File: src/rtl/freq_pkg.sv
// Shared definitions for the frequency meter: gate FSM states, BCD limits and
// the default gate window length also used by the display path.
package freq_pkg;

  typedef enum logic [1:0] {
    GATE  = 2'd0,
    SAVE  = 2'd1,
    CLEAR = 2'd2
  } state_t;

  localparam logic [3:0] BCD_MAX             = 4'd9;
  localparam int         DIGITS              = 4;
  localparam int         GATE_CYCLES_DEFAULT = 50_000_000;

  // Any code above 9 also wraps to 0, so a disturbed digit recovers to BCD.
  function automatic logic [3:0] bcd_next(input logic [3:0] d);
    return (d >= BCD_MAX) ? 4'd0 : d + 4'd1;
  endfunction

endpackage

File: src/rtl/bcd_digit.sv
// One decade of the BCD edge counter: synchronous clear, increment with
// carry-out when rolling from 9 to 0.
module bcd_digit
  import freq_pkg::*;
(
  input  logic       clk,
  input  logic       rst,
  input  logic       clr,
  input  logic       inc,
  output logic [3:0] q,
  output logic       carry
);

  assign carry = inc & (q == BCD_MAX);

  // Decade register; clear has priority over increment.
  always_ff @(posedge clk or posedge rst) begin
    if (rst) begin
      q <= 4'd0;
    end else if (clr) begin
      q <= 4'd0;
    end else if (inc) begin
      q <= bcd_next(q);
    end else begin
      q <= q;
    end
  end

endmodule

File: src/rtl/freq_gate_counter.sv
// Frequency meter front end: counts synchronized rising edges of sig_in over a
// gate window, strobes save low once per window, then clears and reopens.
module freq_gate_counter
  import freq_pkg::*;
#(
  parameter int GATE_CYCLES = GATE_CYCLES_DEFAULT,
  parameter int GW          = 26
) (
  input  logic       c_clk,
  input  logic       rst,
  input  logic       sig_in,
  output logic [3:0] th_d,
  output logic [3:0] hundred_d,
  output logic [3:0] ten_d,
  output logic [3:0] one_d,
  output logic       save,
  output logic       over
);

  localparam logic [GW-1:0] GATE_LAST = GW'(GATE_CYCLES - 1);
  localparam logic [GW-1:0] GATE_ONE  = GW'(1);

  state_t            state;
  logic [GW-1:0]     gate_cnt;
  logic              ovf_flag;
  logic              s1, s2, s3;
  logic              rise, counting, all_max, ovf_event, clr;
  logic [DIGITS-1:0] inc, carry;
  logic [3:0]        dig [DIGITS];

  // Two-stage synchronizer plus a delay stage for rising-edge detection.
  always_ff @(posedge c_clk or posedge rst) begin
    if (rst) begin
      s1 <= 1'b0;
      s2 <= 1'b0;
      s3 <= 1'b0;
    end else begin
      s1 <= sig_in;
      s2 <= s1;
      s3 <= s2;
    end
  end

  assign rise     = s2 & ~s3;
  assign counting = (state == GATE) & rise;
  assign clr      = (state == CLEAR);
  assign all_max  = (dig[0] == BCD_MAX) & (dig[1] == BCD_MAX) &
                    (dig[2] == BCD_MAX) & (dig[3] == BCD_MAX);

  // Saturation: at 9999 the edge is swallowed here and only flags overflow.
  assign inc[0]          = counting & ~all_max;
  assign inc[DIGITS-1:1] = carry[DIGITS-2:0];
  assign ovf_event       = (counting & all_max) | carry[DIGITS-1];

  for (genvar i = 0; i < DIGITS; i++) begin : g_digit
    bcd_digit u_digit (
      .clk  (c_clk),
      .rst  (rst),
      .clr  (clr),
      .inc  (inc[i]),
      .q    (dig[i]),
      .carry(carry[i])
    );
  end

  assign one_d     = dig[0];
  assign ten_d     = dig[1];
  assign hundred_d = dig[2];
  assign th_d      = dig[3];

  // Gate sequencer with registered save strobe and overflow indication.
  always_ff @(posedge c_clk or posedge rst) begin
    if (rst) begin
      state    <= GATE;
      gate_cnt <= {GW{1'b0}};
      save     <= 1'b1;
      over     <= 1'b0;
      ovf_flag <= 1'b0;
    end else begin
      case (state)
        GATE: begin
          if (ovf_event) begin
            ovf_flag <= 1'b1;
          end else begin
            ovf_flag <= ovf_flag;
          end
          if (gate_cnt == GATE_LAST) begin
            state    <= SAVE;
            gate_cnt <= {GW{1'b0}};
            save     <= 1'b0;
          end else begin
            gate_cnt <= gate_cnt + GATE_ONE;
            save     <= 1'b1;
          end
        end
        SAVE: begin
          save  <= 1'b1;
          over  <= ovf_flag;
          state <= CLEAR;
        end
        CLEAR: begin
          save     <= 1'b1;
          ovf_flag <= 1'b0;
          state    <= GATE;
        end
        default: begin
          state    <= GATE;
          gate_cnt <= {GW{1'b0}};
          save     <= 1'b1;
          ovf_flag <= 1'b0;
        end
      endcase
    end
  end

endmodule

File: config.mk
export PLATFORM = ihp-sg13g2
export DESIGN_NAME = freq_gate_counter
export DESIGN_NICKNAME = d
export VERILOG_FILES = /design/src/rtl/freq_pkg.sv /design/src/rtl/bcd_digit.sv /design/src/rtl/freq_gate_counter.sv
export SDC_FILE = /design/constraint.sdc
export NUM_CORES = 1
export LEC_CHECK = 0
export ABC_AREA = 1
export BUFFER_PORTS_ARGS = -buffer_cell sg13g2_buf_2
export CAP_MARGIN = 20
export CORE_ASPECT_RATIO = 1.4
export CORE_MARGIN = 20
export CORE_UTILIZATION = 59
export DETAILED_ROUTE_END_ITERATION = 16
export GPL_ROUTABILITY_DRIVEN = 0
export PLACE_DENSITY_LB_ADDON = 0.05
export SETUP_SLACK_MARGIN = 0.5
export SLEW_MARGIN = 20
export SYNTH_ARGS = -nofsm -noshare
export SYNTH_HDL_FRONTEND = slang
export SYNTH_HIERARCHICAL = 1
export SYNTH_SLANG_ARGS = --single-unit
File: constraint.sdc
create_clock -name c_clk -period 2.5 [get_ports c_clk]
set_clock_uncertainty 0.2 [all_clocks]
set_input_delay 0.125 -clock c_clk [delete_from_list [all_inputs] [get_ports c_clk]]
set_output_delay 0.125 -clock c_clk [all_outputs]
set_load 0.005 [all_outputs]
==> summary.md <==
| Metric | Value |
|---|---|
| Port bufs | `20` |
| Clock Path Buffers | `2` |
| Library cell contributing the largest single delay on the critical path | `dfrbpq_2` |
| N_taps | `0` |
| CP peak stage delay | `0.21 ns` |
| Fraction of the yosys area taken by sequential cells | `51.8%` |
| Core area | `0.00769 sq mm` |
| Via-per-instance ratio | `5.74` |
| Maximum number of pins on one net before global-route repair | `9` |
| H-tree Lvls | `3` |
| Period utilisation layout | `82.2%` |
| Worst skew pair latency | `0.23 ns` |
| Clock net sink count | `50` |
| Chip Height | `146 um` |
| Global router's overall resource usage | `6.39%` |
| Hold Crit Depth | `0` |
| Setup crit start kind | `flop` |
| Number of global-route vias before repair | `2068` |
| Post-route standard cell area excluding fillers | `0.00548 sq mm` |
| Placed cell area | `0.00496 sq mm` |
| Clock tree from TritonCTS | `built` |
| Worst supply voltage drop on vdd | `0.00269 V` |
| RSZ-0062 raised after global routing | `true` |
| Number of antenna violations at the first check in global routing | `0` |
| Leak pwr | `0.165 uW` |
| Worst Setup Path Type | `flop to flop` |
| Global-route wire length before repair | `12400 um` |
| Inserted Diodes | `0` |
| Vias after detailed routing | `2415` |
| Net count, final | `420` |
| Switching power summed over all nets | `257 uW` |
| Slew HR | `87.6%` |
| Post-route setup TNS | `0 ns` |
| Number of max-fanout violations in the final report | `0` |
| Reg2reg path depth | `22` |
| Hold path startpoint | `s1` |
| Syn. warnings | `7` |
| Setup-violating endpoint count in the final report | `0` |
| Cell variety after synth | `24` |
| Capture instance of the worst register-to-register path | `gate_cnt[2]` |
| Post-synthesis net count | `336` |
| Slew Viols, Final | `0` |
| Worst Path Required | `2.40 ns` |
| Width of the die | `116 um` |
| Synth area leaders | `dfrbpq_1, nand2_1, inv_1` |
| Starting Density | `61.5%` |
| Synth Instances | `333` |
| Reg clk slew, reported paths | `0.05 ns` |
| CP arrival | `1.95 ns` |
| Total CTS buffers | `9` |
| Flop-to-flop setup slack | `0.45 ns` |
| Ports | `21` |
| Root buffer cell | `buf_4` |
| Synthesis-to-finish area growth | `15.8%` |
| Switching fraction of total power | `16.4%` |
| Final-report hold violation count | `0` |
| Final Util | `71.3%` |
| Clock group share of total power | `20.1%` |
| Number of core rows | `27` |
| Sequential share of power | `73.7%` |
| Pre-Repair DR Iteration Count | `4` |
| Die area | `0.0169 sq mm` |
| Worst slack, placed | `0.394 ns` |
| Cell repeated most along the worst path | `buf_1` |
| Leftover overflow at the end of global routing | `0` |
| Max Freq | `487 MHz` |
| Wire length after detailed routing | `8380 um` |
| Violation count after the first detailed-routing iteration | `223` |
| Max-cap violations | `0` |
| Synthesized flop and latch total | `50` |
| Hpwl dp | `5690 um` |
| Cell chain of the critical path | `nand2_2, buf_1, buf_1, buf_1, buf_1, buf_1, buf_1, buf_1, buf_1, buf_1, buf_1, buf_1, buf_1, buf_1, buf_1, buf_1, buf_1, buf_1, buf_1, a21oi_1, nand2_1, o21ai_1` |
| Type of the worst min-delay path | `flop to flop` |
| Per-instance average area after synthesis | `14.2 sq um` |
| Share of Yosys cell area claimed by the top area cell type | `51.8%` |
| Shortest clock period the worst path allows after layout | `2.05 ns` |
| Post-detailed-route count of antenna-violating nets | `0` |
| Pwr per Cell Area | `286 mW/mm^2` |
| Final setup slack of the worst path | `0.446 ns` |
| Cell taking the most area after synthesis | `dfrbpq_1` |
| Combined area of all synthesized cells | `0.00473 sq mm` |
| Power share of the combinational group | `6.2%` |
| Status | `complete, no violations` |
| Worst slew pin tran | `0.310 ns` |
| Design internal power | `1310 uW` |
| Start of the worst register-to-register path | `gate_cnt[1]` |
| Remaining DRCs | `0` |
| Layout cell share with drive strength beyond 1 | `13.3%` |
| Critical Path End Type | `flop` |
| End point of the most critical hold path | `s2` |
| Critical path peak fanout | `3` |
| Wire length per cell | `19.9 um` |
-- synth_stat cells --
cell type,n
inv_1,64
nand2_1,53
dfrbpq_1,50
nor2_1,46
o21ai_1,31
nand3_1,24
nor2_2,12
a21oi_1,11
nand4_1,8
nor2b_1,6
nor4_1,5
nor3_2,4
xnor2_1,4
nor3_1,3
buf_1,2
nand2_2,2
a221oi_1,1
a22oi_1,1
buf_8,1
inv_2,1
inv_4,1
nand2b_1,1
nand3b_1,1
or4_1,1
-- worst max-delay path: cells and delay by family, from the launching register on --
family	cells	cell delay, ns
buffers and inverters	18	1.25
DFF	1	0.21
and+or+nand+nor	2	0.15
AOI/OAI and AO/OA	2	0.12
-- power groups by stage --
stage	logic, uW	registers, uW	clock network, uW
global route	111	1160	352
finish	97.7	1150	315
global placement	95.6	1170	0
detailed placement	96.7	1170	0
floorplan	58.2	1160	0
CTS	98.4	1160	321
-- worst max path at each step --
stage | startpoint | to | slack [ns] | depth (start not counted)
global route | gate_cnt[1] | gate_cnt[2] | 0.33 | 22
global placement | gate_cnt[0] | gate_cnt[24] | 0.53 | 12
detailed placement | gate_cnt[0] | gate_cnt[24] | 0.39 | 12
CTS | gate_cnt[0] | gate_cnt[24] | 0.52 | 12
finish | gate_cnt[1] | gate_cnt[2] | 0.45 | 22
floorplan | gate_cnt[0] | gate_cnt[24] | 0.60 | 12
-- metrics by stage --
stage          total power [uW]  instances  hold slack, ns
2_1_floorplan              1220        333         -0.0428
3_3_place_gp               1270        362         -0.0147
3_5_place_dp               1270        362        -0.00957
4_1_cts                    1570        380         0.00473
5_1_grt                    1620        421         0.00897
6_report                   1570        421          0.0113
-- logic make-up (layout without fill, tap and decap cells) --
kind of cell,after synthesis,in the layout,share of synthesized area (%)
AND/OR/NAND/NOR,166,166,29.9
flip-flops,50,50,51.8
AO/OA/AOI/OAI,44,44,8.59
XOR/XNOR,4,4,1.23
buffers and inverters,69,157,8.55
-- metal layers --
metal	part of all wire, %	GRT usage [%]	routed length, um	vias to the layer above
Metal2	55	18.5	4610	1040
Metal3	37	8.45	3080	103
Metal5	0	0	0	-
Metal1	-	-	-	1272
Metal4	8.3	0	699	0
-- cell usage in the layout (no fill, tap or decap), types with 11 or more instances in the layout --
| master | instances |
|---|---|
| buf_1 | 53 |
| dfrbpq_1 | 48 |
| o21ai_1 | 31 |
| a21oi_1 | 11 |
| buf_2 | 21 |
| inv_1 | 69 |
| nand3_1 | 24 |
| nor2_2 | 14 |
| nand2_1 | 52 |
| nor2_1 | 44 |
-- cell type report --
cell class	instances	area (sq um)
multi-input cells	214	1890
inverters	66	368
clock inverters	6	32.7
repair buffers	76	608
flip-flops and latches	50	2450
clock buffers	9	131
fillers	365	2210
-- repair_timing --
action | 4_1_cts | 5_1_grt
setup buffers | 2 | 40
hold endpoints to repair | 1 | 4
hold buffers | 1 | 1
endpoints found under the setup margin | 3 | 12
pin swaps | 2 | 9
gates resized for setup | 0 | 6
-- state kept, by name, indices dropped and copies added (netlist names) --
name,flops
s3,1
gate_cnt,26
g_digit.u_digit/q,16
state,2
ovf_flag,1
s2,1
over,1
s1,1
save,1
Note: power is estimated with default switching activity, not from simulation.
